File: src/rtl/pkt_phase_tagger_if.sv
// rtl/pkt_phase_tagger_if.sv - packet stream in / tagged text word out bundle for pkt_phase_tagger
//
// Purpose: groups the upstream packet handshake and the downstream tagged-word
// outputs of pkt_phase_tagger so they travel as one port.
//
// Signals:
//   s_valid     upstream word valid
//   s_ready     tagger can accept a word this cycle
//   s_data      256-bit payload word
//   s_meta      32-bit per-word sideband, passed through
//   s_sop/s_eop first / last word of packet markers
//   o_text      {eop, meta, data} of the emitted word (289 bits)
//   o_state     one-hot phase: 0 idle, 1 FIRST, 2 SECOND, 4 INNER
//   o_last      emitted word is last of packet
//   o_ready     one-cycle strobe qualifying o_text/o_state/o_last
//   o_pkt_cnt   completed packet count (wraps)
//   o_proto_err sticky protocol error
//
// Modports: master = packet source / text sink, slave = the tagger.

interface pkt_phase_tagger_if;
  logic         s_valid;
  logic         s_ready;
  logic [255:0] s_data;
  logic [31:0]  s_meta;
  logic         s_sop;
  logic         s_eop;
  logic [288:0] o_text;
  logic [0:3]   o_state;
  logic         o_last;
  logic         o_ready;
  logic [15:0]  o_pkt_cnt;
  logic         o_proto_err;

  modport master (
    output s_valid, s_data, s_meta, s_sop, s_eop,
    input  s_ready, o_text, o_state, o_last, o_ready, o_pkt_cnt, o_proto_err
  );

  modport slave (
    input  s_valid, s_data, s_meta, s_sop, s_eop,
    output s_ready, o_text, o_state, o_last, o_ready, o_pkt_cnt, o_proto_err
  );
endinterface

File: src/rtl/pkt_phase_tagger.sv
// rtl/pkt_phase_tagger.sv - packet framing stage tagging words with GCM phase and inserting flush gaps
//
// Purpose: accepts a stream of 256-bit packet words and emits each one, one
// cycle later, as a 289-bit text word tagged with its phase within the packet
// (FIRST, SECOND, INNER), a last flag and a one-cycle ready strobe. After the
// last word of a packet, GAP idle cycles are forced (phase held at FIRST,
// s_ready low) so the downstream phase-alignment stage can drain.
//
// Ports:
//   clk  single clock, rising edge
//   rst  asynchronous active-high reset
//   bus  pkt_phase_tagger_if.slave (see interface file for signal list)
//
// Parameters:
//   GAP  number of flush cycles after each packet's last word (>= 0)

module pkt_phase_tagger #(
  parameter int GAP = 2
) (
  input  logic                clk,
  input  logic                rst,
  pkt_phase_tagger_if.slave   bus
);

  typedef enum logic [2:0] {
    ST_IDLE,
    ST_FIRST,
    ST_SECOND,
    ST_INNER,
    ST_GAP
  } state_e;

  localparam int                CNT_W    = (GAP < 2) ? 1 : $clog2(GAP + 1);
  localparam logic [CNT_W-1:0]  GAP_LOAD = CNT_W'(GAP);

  localparam logic [0:3] PH_IDLE   = 4'd0;
  localparam logic [0:3] PH_FIRST  = 4'd1;
  localparam logic [0:3] PH_SECOND = 4'd2;
  localparam logic [0:3] PH_INNER  = 4'd4;

  state_e             state_q,     state_d;
  logic [CNT_W-1:0]   gap_cnt_q,   gap_cnt_d;
  logic [288:0]       text_q,      text_d;
  logic [0:3]         phase_q,     phase_d;
  logic               last_q,      last_d;
  logic               ready_q,     ready_d;
  logic [15:0]        pkt_cnt_q,   pkt_cnt_d;
  logic               proto_err_q, proto_err_d;

  logic               s_ready_int;
  logic               accept;
  logic               emit;
  logic [0:3]         emit_phase;
  state_e             emit_state;

  // The word-accept window is a pure function of the state register; reset
  // forces it low so nothing is taken while the block is held.
  assign s_ready_int = (state_q != ST_GAP) && !rst;
  assign accept      = bus.s_valid && s_ready_int;

  always_comb begin
    state_d     = state_q;
    gap_cnt_d   = gap_cnt_q;
    text_d      = text_q;
    phase_d     = phase_q;
    last_d      = 1'b0;
    ready_d     = 1'b0;
    pkt_cnt_d   = pkt_cnt_q;
    proto_err_d = proto_err_q;
    emit        = 1'b0;
    emit_phase  = PH_FIRST;
    emit_state  = ST_FIRST;

    case (state_q)
      ST_IDLE: begin
        if (accept) begin
          if (bus.s_sop) begin
            emit       = 1'b1;
            emit_phase = PH_FIRST;
            emit_state = ST_FIRST;
          end else begin
            // Orphan word with no packet open: dropped.
            proto_err_d = 1'b1;
          end
        end
      end

      ST_FIRST, ST_SECOND, ST_INNER: begin
        if (accept) begin
          emit = 1'b1;
          if (bus.s_sop) begin
            // Restart: the open packet is abandoned without an o_last and
            // this word becomes the FIRST word of a fresh packet.
            proto_err_d = 1'b1;
            emit_phase  = PH_FIRST;
            emit_state  = ST_FIRST;
          end else if (state_q == ST_FIRST) begin
            emit_phase = PH_SECOND;
            emit_state = ST_SECOND;
          end else begin
            emit_phase = PH_INNER;
            emit_state = ST_INNER;
          end
        end else if (!bus.s_valid) begin
          // Mid-packet bubble: flagged, FSM and phase output hold.
          proto_err_d = 1'b1;
        end
      end

      ST_GAP: begin
        // The counter is loaded with GAP in the emission cycle of the last
        // word, so the FSM spends GAP+1 cycles here: the emission cycle
        // itself plus GAP flush cycles showing phase FIRST.
        if (gap_cnt_q == '0) begin
          state_d = ST_IDLE;
          phase_d = PH_IDLE;
        end else begin
          gap_cnt_d = gap_cnt_q - CNT_W'(1);
          phase_d   = PH_FIRST;
        end
      end

      default: begin
        state_d = ST_IDLE;
        phase_d = PH_IDLE;
      end
    endcase

    if (emit) begin
      text_d  = {bus.s_eop, bus.s_meta, bus.s_data};
      phase_d = emit_phase;
      ready_d = 1'b1;
      if (bus.s_eop) begin
        last_d    = 1'b1;
        pkt_cnt_d = pkt_cnt_q + 16'd1;
        state_d   = ST_GAP;
        gap_cnt_d = GAP_LOAD;
      end else begin
        state_d = emit_state;
      end
    end
  end

  always_ff @(posedge clk or posedge rst) begin
    if (rst) begin
      state_q     <= ST_IDLE;
      gap_cnt_q   <= '0;
      text_q      <= '0;
      phase_q     <= PH_IDLE;
      last_q      <= 1'b0;
      ready_q     <= 1'b0;
      pkt_cnt_q   <= '0;
      proto_err_q <= 1'b0;
    end else begin
      state_q     <= state_d;
      gap_cnt_q   <= gap_cnt_d;
      text_q      <= text_d;
      phase_q     <= phase_d;
      last_q      <= last_d;
      ready_q     <= ready_d;
      pkt_cnt_q   <= pkt_cnt_d;
      proto_err_q <= proto_err_d;
    end
  end

  assign bus.s_ready     = s_ready_int;
  assign bus.o_text      = text_q;
  assign bus.o_state     = phase_q;
  assign bus.o_last      = last_q;
  assign bus.o_ready     = ready_q;
  assign bus.o_pkt_cnt   = pkt_cnt_q;
  assign bus.o_proto_err = proto_err_q;

endmodule

File: src/flat_wrapper.sv
// flat-port wrapper written by rule: the top's interface ports become plain ports
module pkt_phase_tagger_flat 
#(
  parameter int GAP = 2
)
  (clk, rst, bus_s_valid, bus_s_data, bus_s_meta, bus_s_sop, bus_s_eop, bus_s_ready, bus_o_text, bus_o_state, bus_o_last, bus_o_ready, bus_o_pkt_cnt, bus_o_proto_err);
  pkt_phase_tagger_if bus_i ();
  input  logic clk;
  input  logic rst;
  input wire logic [$bits(bus_i.s_valid)-1:0] bus_s_valid;
  input wire logic [$bits(bus_i.s_data)-1:0] bus_s_data;
  input wire logic [$bits(bus_i.s_meta)-1:0] bus_s_meta;
  input wire logic [$bits(bus_i.s_sop)-1:0] bus_s_sop;
  input wire logic [$bits(bus_i.s_eop)-1:0] bus_s_eop;
  output wire logic [$bits(bus_i.s_ready)-1:0] bus_s_ready;
  output wire logic [$bits(bus_i.o_text)-1:0] bus_o_text;
  output wire logic [$bits(bus_i.o_state)-1:0] bus_o_state;
  output wire logic [$bits(bus_i.o_last)-1:0] bus_o_last;
  output wire logic [$bits(bus_i.o_ready)-1:0] bus_o_ready;
  output wire logic [$bits(bus_i.o_pkt_cnt)-1:0] bus_o_pkt_cnt;
  output wire logic [$bits(bus_i.o_proto_err)-1:0] bus_o_proto_err;
  assign bus_i.s_valid = bus_s_valid;
  assign bus_i.s_data = bus_s_data;
  assign bus_i.s_meta = bus_s_meta;
  assign bus_i.s_sop = bus_s_sop;
  assign bus_i.s_eop = bus_s_eop;
  assign bus_s_ready = bus_i.s_ready;
  assign bus_o_text = bus_i.o_text;
  assign bus_o_state = bus_i.o_state;
  assign bus_o_last = bus_i.o_last;
  assign bus_o_ready = bus_i.o_ready;
  assign bus_o_pkt_cnt = bus_i.o_pkt_cnt;
  assign bus_o_proto_err = bus_i.o_proto_err;
  pkt_phase_tagger #(.GAP(GAP)) u_core (.clk(clk), .rst(rst), .bus(bus_i));
endmodule
File: config.mk
export PLATFORM = ihp-sg13g2
export DESIGN_NAME = pkt_phase_tagger_flat
export DESIGN_NICKNAME = d
export VERILOG_FILES = /design/src/rtl/pkt_phase_tagger_if.sv /design/src/rtl/pkt_phase_tagger.sv /design/src/flat_wrapper.sv
export SDC_FILE = /design/constraint.sdc
export NUM_CORES = 1
export LEC_CHECK = 0
export CAP_MARGIN = 20
export CORE_UTILIZATION = 53
export CTS_CLUSTER_DIAMETER = 30
export DETAILED_ROUTE_END_ITERATION = 10
export DONT_BUFFER_PORTS = 1
export PLACE_DENSITY = 0.72
export SLEW_MARGIN = 0
export SYNTH_ARGS = -nofsm -noshare
export SYNTH_HDL_FRONTEND = slang
export SYNTH_SLANG_ARGS = --single-unit
File: constraint.sdc
create_clock -name clk -period 10.9 [get_ports clk]
set_clock_uncertainty 0.15 [all_clocks]
set_input_delay 1.635 -clock clk [delete_from_list [all_inputs] [get_ports clk]]
set_output_delay 1.635 -clock clk [all_outputs]
set_load 0.1 [all_outputs]
# Word level (Yosys, flattened, before mapping)
# Index checks and enable logic that the tools add are counted.
# op_classes
add_sub_neg	2
reduce_logical	11
muxes	32
eq_ne	11
# ops
operator	count
two-way mux 3 bit	7
adder 16 x 1 -> 16 bit, second input constant	1
two-way mux 4 bit	4
two-way mux 1 bit	13
two-way mux 2 bit	4
one-hot mux 4 bit (2 select lines)	1
equality test 3 x 2 -> 1 bit, second input constant	2
inequality test 3 bit, second input constant	2
one-hot mux 3 bit (2 select lines)	1
AND reduction 5 bit	1
inequality test 2 x 1 -> 1 bit, second input constant	2
one-hot mux 1 bit (2 select lines)	2
AND reduction 2 bit	2
OR reduction 4 bit	1
equality test 3 x 1 -> 1 bit, second input constant	1
equality test 3 bit, second input constant	1
zero test 3 bit	1
inequality test 3 x 1 -> 1 bit, second input constant	1
inequality test 3 x 2 -> 1 bit, second input constant	1
OR reduction 3 bit	1
logical AND 1 bit	2
zero test 2 bit	1
inequality test 2 bit, second input constant	1
nonzero test 2 bit	1
2 further kinds	2
# totals
ff_bits	317
in_bits	293
wordCells	64

# Depth between registers and ports, before layout
# Gate-level depths: netlist (run 1).
# logic_depth
depth_word	7
depth_mapped	6

# Worst setup path after synthesis (run 1)
# OpenSTA, ideal clock, no wires.
# synth_timing
kind	input to output
start	in rst
end	out bus_s_ready
setup_slack_ns	6.875
stages	1
arrival_time_ns	2.240
required_ns	9.115
cell_sequence	nor2_1
# synth_via
elab_chain_len	2
# synth_lines
item	line	text
start, declared	flat_wrapper.sv:9	input logic rst;
zero test 1 bit	pkt_phase_tagger.sv:58	assign s_ready_int = (state_q != ST_GAP) && !rst;
logical AND 1 bit	pkt_phase_tagger.sv:58	
end, declared	flat_wrapper.sv:15	output wire logic [$bits(bus_i.s_ready)-1:0] bus_s_ready;
# Every way passes these cells.

# Worst setup path in the final report (run 1)
# Ends and elaborated chain as after synthesis.

==> impl_metrics.tcl, run 1 <==
set metrics [dict create \
    status "complete, but fails checks" \
    violations "max-fanout violations" \
    setup_viol 0 \
    power_frac_clock_pct 31.4 \
    worst_pin_slew_ps 865 \
    grt-ovfl-total 0 \
    endpoint_kind "output pin" \
    hold_viol_final 0 \
    synth.avg_cell_area_sq_um 30.4 \
    power.share.sequential_pct 62.8 \
    design_area_sq_um 27400 \
    final_core_util_pct 67.3 \
    yosys-top-cells-count "dfrbpq_1, mux2_1, buf_2" \
    worst_ep_required_time_ps 9120 \
    crit_path_start_kind "primary input" \
    p_per_area_nw_per_um2 228 \
    num_tap_cells 0 \
    critPathSlowestCell "nor2_1" \
    drv_fanout 1 \
    tns_ps 0 \
    regArea_sq_um 15500 \
    ys_seq_area_share_pct 70.2 \
    cts.sinks 316 \
    maxSlewHeadroom_pct 65.5 \
    viasPerCell 7.17 \
    syn_to_final_growth_pct 24.5 \
    clock-root-buffer "buf_8" \
    worstPathArrival_ps 2270 \
    die_h_um 239 \
    netlist.area_leader.share_pct 70.2 \
    io_buffers 0 \
    power_leakage_nw 1140 \
    diodes 0 \
    multi_input_area_sq_um 6030 \
    drive_gt1_share_pct 15.1 \
    dp.final_hpwl_mm 39.9 \
    place_congestion 0.669 \
    grt_max_degree 17 \
    yosys.cell_types.count 27 \
    wl_mm 50.6 \
    ir_worst_vdd_mv 2.88 \
    p_sw_mw 2.40 \
    placed_area_sq_um 22300 \
    first_global_vias 7206 \
    io_pins 606 \
    routedWlPerCell_um 54.3 \
    grt_pass1_wl_mm 70.9 \
    period_share_pct 37.2 \
    cts_buffer_depth 3 \
    worstPathMaxFanout 5 \
    max_freq_mhz 246 \
    slowest_delay_ps 640 \
    ys_warn_count 1 \
    cts-resized-gates 0 \
    worst_hold_slack_ps 168 \
    clkTransAtPathRegs_ps 20 \
    ant_nets 0 \
    syn_nets 1017 \
    remaining_drc_errors 0 \
    ys.flop_type "dfrbpq_1" \
    yosysMostFrequentCell "dfrbpq_1" \
    crit_family "simple AND/OR/NAND/NOR gates" \
    layout.nets 1167 \
    die_x_um 239 \
    fin_crit_ps 4060 \
    cell_internal_pwr_mw 3.86 \
    clk_latency_ps 390 \
    core_area_sq_um 40800 \
    antenna_found_initial 0 \
    die_area_sq_um 57100 \
    hp-class "register to register" \
    slew_viol_final 0 \
    numCtsBuffers 88 \
    cp_num_buf_inv 0 \
    dr_total_vias 6679 \
    cts_tree "done" \
    rows 53 \
    synth_cells 724 \
    initial_utilization_pct 54.1 \
    crit_type "primary input to output pin" \
    grt_setup_unrepaired "false" \
    grt_usage_pct 11.4 \
    max_cap_viol_count 0 \
    n_fill_cell 1512 \
    pwr-share-comb_pct 5.8 \
    synth_area_leaders "dfrbpq_1, mux2_1, buf_8" \
    syn_area_sq_um 22000 \
    ys_ff_latch 316 \
    drt_iter0_markers 312 \
    p_sw_share_pct 38.3 \
    cts_max_level 4 \
    cts_setup_buffers 0 \
    synth_top_area_cell "dfrbpq_1" \
    cts-hold-fix-buffers 0 \
    dr.pass1.iters 5 \
    cp_cell_sequence "nor2_1" \
]
[cell usage in the layout, fill, tap and decap left out, types with 5 or more instances in the layout]
cell,Yosys,final
dfrbpq_1,316,316
mux2_1,288,288
buf_16,0,102
buf_1,1,95
inv_1,8,21
inv_2,1,15
buf_8,11,14
xnor2_1,13,13
nand2_1,9,9
a21oi_1,7,7
nand3_1,7,7
o21ai_1,6,6
nand4_1,5,5
inv_4,0,5
[logic make-up (layout without fill, tap and decap cells)]
family / after synthesis / after routing / synth area share [%]
compound gates: 16 / 16 / 0.683
xor+xnor: 16 / 16 / 1.05
buf+inv: 44 / 252 / 2.39
flops: 316 / 316 / 70.2
mux: 288 / 288 / 23.7
other cells: 1 / 1 / 0.0329
simple gates: 43 / 43 / 1.90
[final cells by class]
class / instances / share of cell area, %
tie cells: 1 / 0.0264
flip-flops and latches: 316 / 56.4
multi-input cells: 363 / 22.0
clock buffers: 116 / 18.1
inverters: 9 / 0.185
repair buffers: 95 / 2.51
clock inverters: 32 / 0.827
[final timing paths]
| path | end | slack, ps | cells past startpoint | from |
|---|---|---|---|---|
| worst min register to register | u_core.gap_cnt_q[1] | 170 | 2 | u_core.gap_cnt_q[1] |
| max in group asynchronous | u_core.bus.o_text[162] | 7700 | 7 | rst |
| worst max register to register | u_core.bus.o_text[43] | 7910 | 11 | u_core.state_q[0] |
| worst min-delay path | u_core.gap_cnt_q[1] | 170 | 2 | u_core.gap_cnt_q[1] |
| worst max-delay path | bus_s_ready | 6840 | 1 | rst |
| min in group asynchronous | u_core.bus.o_text[252] | 1370 | 1 | rst |
[state kept, by name, summed over array words and instances (netlist names)]
| name | cells |
|---|---|
| u_core.state_q | 3 |
| u_core.bus.o_pkt_cnt | 16 |
| u_core.bus.o_proto_err | 1 |
| u_core.bus.o_text | 289 |
| u_core.bus.o_last | 1 |
| u_core.bus.o_ready | 1 |
| u_core.gap_cnt_q | 2 |
| u_core.bus.o_state | 3 |
[power by group through the flow]
stage / clock network, mW / registers [mW] / logic, mW
after floorplan: 0 / 3.83 / 0.310
after global routing: 2.03 / 3.97 / 0.393
final: 1.97 / 3.93 / 0.363
after global placement: 0 / 3.94 / 0.336
after detailed placement: 0 / 3.94 / 0.355
after CTS: 1.97 / 3.94 / 0.363
[per-layer routing]
metal	up-vias	wire length (um)	global-route usage, %
Metal3	63	23800	18.7
Metal4	0	567	0.245
Metal2	3422	26300	27.4
Metal5	-	0	0
Metal1	3194	-	-
[through the flow]
stage | worst slack [ps] | power (mW) | std cells
after floorplan | 3580 | 4.14 | 724
after global placement | 6600 | 4.27 | 784
after detailed placement | 6490 | 4.30 | 784
after CTS | 6840 | 6.28 | 932
after global routing | 6730 | 6.39 | 932
final | 6840 | 6.26 | 932
(Power assumes the default switching activity.)
==> inputs of run 2 (changes only) <==
- ABC_AREA: not set -> 1
- PLACE_DENSITY: 0.72 -> 0.75
- clock period: 10.9 -> 3.3 ns (I/O delays scaled with it)
==> run 2 against run 1 <==
  * The flow still finishes with violations (max-fanout violations)
  * Area after synthesis increased by 0.40%
  * Clock-buffer cell count is 7 lower
  * Sequential cell count unchanged
  * Final area down 0.87%
  * Largest power group unchanged
==> impl_metrics.tcl, run 2 <==
set metrics [dict create \
    status "complete, but fails checks" \
    violations "max-fanout violations" \
    synth.avg_cell_area_sq_um 29.8 \
    die_area_sq_um 57300 \
    core_area_sq_um 40900 \
    synth_top_area_cell "dfrbpq_1" \
    io_pins 606 \
    netlist.area_leader.share_pct 70.0 \
    crit_type "register to register" \
    startpoint "u_core.state_q[0]" \
    antenna_found_initial 0 \
    diodes 0 \
    r2r-end "u_core.bus.o_text[72]" \
    die_x_um 239 \
    layout.nets 1187 \
    viasPerCell 7.26 \
    period_share_pct 63.9 \
    ys_ff_latch 316 \
    syn_area_sq_um 22100 \
    grt_usage_pct 11.8 \
    wl_mm 52.6 \
    maxSlewHeadroom_pct 78.0 \
    ys.flop_type "dfrbpq_1" \
    min_path_cells 1 \
    drive_gt1_share_pct 14.1 \
    cts_tree "done" \
    clock-root-buffer "buf_8" \
    numCtsBuffers 82 \
    syn_to_final_growth_pct 22.9 \
    grt_setup_unrepaired "false" \
    dr.pass1.iters 4 \
    hp-class "primary input to register" \
    num_tap_cells 0 \
    rows 53 \
    clk_latency_ps 380 \
    endpoint "u_core.bus.o_text[72]" \
    final_cell_mix "dfrbpq_1, mux2_1, buf_1" \
    ff2ff_path_depth 8 \
    largest_reg_flops 289 \
    worst_ep_required_time_ps 3420 \
    endpoint_kind "register" \
    n_fill_cell 1536 \
    yosys-top-cells-count "dfrbpq_1, mux2_1, nand2_1" \
    remaining_drc_errors 0 \
    yosysMostFrequentCell "dfrbpq_1" \
    ant_nets 0 \
    p_per_area_nw_per_um2 832 \
    dp.final_hpwl_mm 41.6 \
    dr_total_vias 6873 \
    clkTransAtPathRegs_ps 20 \
    hold_viol_final 0 \
    drt_iter0_markers 450 \
    first_global_vias 7354 \
    tns_ps 0 \
    max_cap_viol_count 0 \
    grt-ovfl-total 0 \
    setup_viol 0 \
    slew_viol_final 0 \
    grt_max_degree 17 \
    power_leakage_nw 1160 \
    worst_pin_slew_ps 551 \
    regToRegSetupSlack_ps 1190 \
    ys_seq_area_share_pct 70.0 \
    ys_warn_count 1 \
    worstPathArrival_ps 2230 \
    cts-hold-fix-buffers 0 \
    synth_area_leaders "dfrbpq_1, mux2_1, buf_8" \
    worst_hold_slack_ps 82.5 \
    drv_fanout 1 \
    ir_worst_vdd_mv 8.89 \
    fin_crit_ps 2110 \
    die_h_um 239 \
    place_congestion 0.693 \
    routedWlPerCell_um 55.5 \
    worstPathMaxFanout 8 \
    layout_commonest_cell "dfrbpq_1" \
    reg2reg_from "u_core.state_q[0]" \
    grt_pass1_wl_mm 73.4 \
    initial_utilization_pct 54.1 \
    cts_buffer_depth 3 \
    cts-resized-gates 0 \
    syn_nets 1035 \
    cts.sinks 316 \
    yosys.cell_types.count 25 \
    max_freq_mhz 474 \
    io_buffers 0 \
    cts_setup_buffers 0 \
    synth_cells 742 \
    cts_max_level 4 \
    crit_path_start_kind "register" \
]
==> run 2: cell count changes in the layout (fill, tap and decap cells not counted), sizes merged, moves of 4 or more <==
cell and change:
and2 -4, nand2b -4, inv +8, nor2 +11, nand4 -4, nand2 +14, xnor2 -8
==> run 2: worst min-delay path by stage <==
stage / startpoint / end
after CTS: bus_s_data[108] / u_core.bus.o_text[108]
after floorplan: u_core.state_q[1] / u_core.state_q[1]
final: bus_s_data[108] / u_core.bus.o_text[108]
after global placement: u_core.state_q[1] / u_core.state_q[1]
after global routing: bus_s_data[108] / u_core.bus.o_text[108]
after detailed placement: u_core.state_q[1] / u_core.state_q[1]
==> run 2: critical path, cell delays in order, from the launching register on <==
cell,delay (ps)
dfrbpq_1,200
nor2_1,160
nand2_1,160
nand2_2,150
buf_1,180
buf_1,240
buf_1,240
buf_1,280
mux2_1,230
==> run 2: area by class of cell <==
type | instances | area, sq um | area share, %
clock buffer | 109 | 4660 | 17.1
tie | 1 | 7.26 | 0.0267
sequential | 316 | 15500 | 56.9
clock inverter | 28 | 192 | 0.707
multi-input combinational | 370 | 5980 | 22.0
inverter | 21 | 122 | 0.447
timing repair buffer | 102 | 757 | 2.78
==> run 2: per-layer routing <==
metal	track usage [%]	vias to the layer above	routed length, um
Metal3	19.3	137	24600
Metal5	0	-	0
Metal4	0.198	0	976
Metal1	-	3221	-
Metal2	28.6	3515	27000
==> run 2: cells by family (layout without fill, tap and decap cells) <==
group	after synthesis	in the layout	share of synthesized area, %
xor+xnor	8	8	0.525
buf+inv	55	260	2.99
compound gates	14	14	0.590
other cells	1	1	0.0328
flops	316	316	70.0
simple gates	60	60	2.30
mux	288	288	23.6
==> run 2: report_power, final <==
group / internal [mW] / total (mW) / switching [mW]
Combinational: 1.02 / 1.57 / 0.543
Clock: 4.53 / 6.13 / 1.59
Sequential: 7.65 / 14.9 / 7.28
==> run 2: per-stage QoR <==
step	power (mW)	util, %	instance area (sq um)	worst slack [ps]	instances
floorplan	15.7	-	22100	1030	742
global route	23.1	66.6	27200	1090	947
CTS	22.7	66.6	27200	1280	947
global placement	16.4	54.7	22300	1230	810
detailed placement	16.5	54.7	22300	1100	810
finish	22.6	66.6	27200	1190	947
==> inputs of run 3 (changes only) <==
- PLACE_DENSITY: 0.75 -> 0.72
- clock period: 3.3 -> 2.01 ns (I/O delays scaled with it)
==> run 3 against run 2 <==
  * The run ends with max-fanout violations, negative setup slack unresolved
  * Largest cell class unchanged
  * Largest power group unchanged
  * Worst setup slack got worse by 1200 ps
  * Via count increased by 38%
  * First-iteration DRC count increased by 100%
  * Worst hold slack got worse by 24 ps
  * Total power increased by 72%
  * Routed wire length increased by 41%
  * Global-route usage increased by 3.0 points
  * Sequential share of layout area decreased by 9.6 points
  * Clock power increased by 73%
==> impl_metrics.tcl, run 3 (same netlist as run 2, synthesis figures left out) <==
set metrics [dict create \
    n_fill_cell 1023 \
    die_area_sq_um 57300 \
    layout.nets 1519 \
    rows 53 \
    grt-ovfl-total 0 \
    cts_tree "done" \
    p_sw_share_pct 42.6 \
    diodes 0 \
    hold_viol_final 0 \
    violations "max-fanout violations, negative setup slack" \
    crit_path_start_kind "primary input" \
    die_h_um 239 \
    clkTransAtPathRegs_ps 20 \
    worst_pin_slew_ps 527 \
    tns_ps -22.6 \
    ant_nets 0 \
    syn_to_final_growth_pct 47.7 \
    antenna_found_initial 0 \
    design_area_sq_um 32700 \
    die_x_um 239 \
    setup_slack_ps -14.5 \
    io_buffers 0 \
    maxSlewHeadroom_pct 79.0 \
    grt_usage_pct 14.8 \
    cts.sinks 316 \
    clock-root-buffer "buf_8" \
    total_power_mw 38.9 \
    num_tap_cells 0 \
    power.share.sequential_pct 63.5 \
    routedWlPerCell_um 58.0 \
    max_freq_mhz 494 \
    setup_viol 2 \
    p_sw_mw 16.5 \
    io_pins 606 \
    endpoint_kind "register" \
    max_cap_viol_count 0 \
    cell_internal_pwr_mw 22.3 \
    cts_buffer_depth 3 \
    remaining_drc_errors 0 \
    multi_input_area_sq_um 5980 \
    drv_fanout 1 \
    crit_type "primary input to register" \
    numCtsBuffers 88 \
    largest_reg_flops 289 \
    drt_iter0_markers 901 \
    layout_commonest_cell "dfrbpq_1" \
    final_cell_mix "dfrbpq_1, dlygate4sd3_1, mux2_1" \
    power_frac_clock_pct 27.4 \
    grt_pass1_wl_mm 91.2 \
    place_congestion 0.678 \
    hp-class "primary input to register" \
    placed_area_sq_um 22900 \
    dr.pass1.iters 5 \
    power_leakage_nw 969 \
    regArea_sq_um 15500 \
    dr_total_vias 9454 \
    cts_setup_buffers 0 \
    status "complete, but fails checks" \
    fin_crit_ps 2020 \
    core_area_sq_um 40900 \
    drive_gt1_share_pct 14.3 \
    initial_utilization_pct 54.1 \
    post-place-ws_ps 87.1 \
    grt_max_degree 17 \
    pwr-share-comb_pct 9.2 \
    clk_latency_ps 390 \
    ir_worst_vdd_mv 14.7 \
    worstPathMaxFanout 8 \
    viasPerCell 7.39 \
    wl_mm 74.2 \
    slew_viol_final 0 \
    p_per_area_nw_per_um2 1190 \
    period_share_pct 101 \
    dp.final_hpwl_mm 42.0 \
    worst_ep_required_time_ps 2120 \
    worstPathArrival_ps 2130 \
    first_global_vias 8706 \
    cts_max_level 4 \
]
==> run 3: cell count changes in the layout (fill, tap and decap cells not counted), sizes merged <==
| cell | change |
|---|---|
| buf | +34 |
| dlygate4sd3 | +293 |
| inv | +6 |
==> run 3: layer usage <==
layer   up-vias  wire, um  share of wire (%)  track usage [%]
Metal1     3896         -                  -                -
Metal2     5022     39100                 53             38.8
Metal3      528     30000                 40             21.4
Metal4        8      5100                6.9             1.07
Metal5        -        12              0.016                0
==> run 3: critical path: stages <==
cell           delay, ps
dlygate4sd3_1        470
nor3_2               230
nand2_2              230
buf_4                180
buf_16               100
buf_2                130
buf_4                110
buf_1                170
mux2_1               200
==> run 3: worst paths after layout <==
kind	startpoint	end	slack, ps	cells after the start
min in group asynchronous	rst	u_core.bus.o_text[246]	510	3
worst min register to register	u_core.state_q[1]	u_core.state_q[1]	160	2
worst min-delay path	bus_s_eop	u_core.bus.o_pkt_cnt[0]	60	2
max in group asynchronous	rst	u_core.bus.o_text[161]	470	5
worst max-delay path	rst	u_core.bus.o_text[81]	-10	9
worst max register to register	u_core.state_q[0]	u_core.bus.o_text[81]	20	9
==> run 3: timing repair <==
action,CTS,global route
hold buffers,198,95
hold endpoints to repair,295,96
resized for setup,0,1
endpoints found under the setup margin,0,35
==> run 3: layout make-up <==
class	instances	share of cell area (%)
clock buffer	110	14.6
clock inverter	34	0.805
inverter	21	0.394
multi-input combinational	370	18.3
sequential	316	47.4
tie	1	0.0222
timing repair buffer	428	18.5
==> run 3: per-stage QoR <==
| stage | cells | utilization [%] | hold slack, ps |
|---|---|---|---|
| floorplan | 742 | - | 126 |
| global placement | 840 | 55.9 | 142 |
| detailed placement | 843 | 56.0 | 144 |
| CTS | 1185 | 76.2 | -124 |
| global route | 1280 | 80.0 | 44.3 |
| finish | 1280 | 80.0 | 58.3 |
==> run 3: power groups by stage <==
stage | logic (mW) | clock network [mW] | registers [mW]
after global routing | 3.73 | 10.9 | 24.9
after CTS | 3.10 | 10.4 | 24.4
after global placement | 2.59 | 0 | 24.4
final | 3.56 | 10.6 | 24.7
after detailed placement | 2.76 | 0 | 24.4
after floorplan | 2.18 | 0 | 23.5
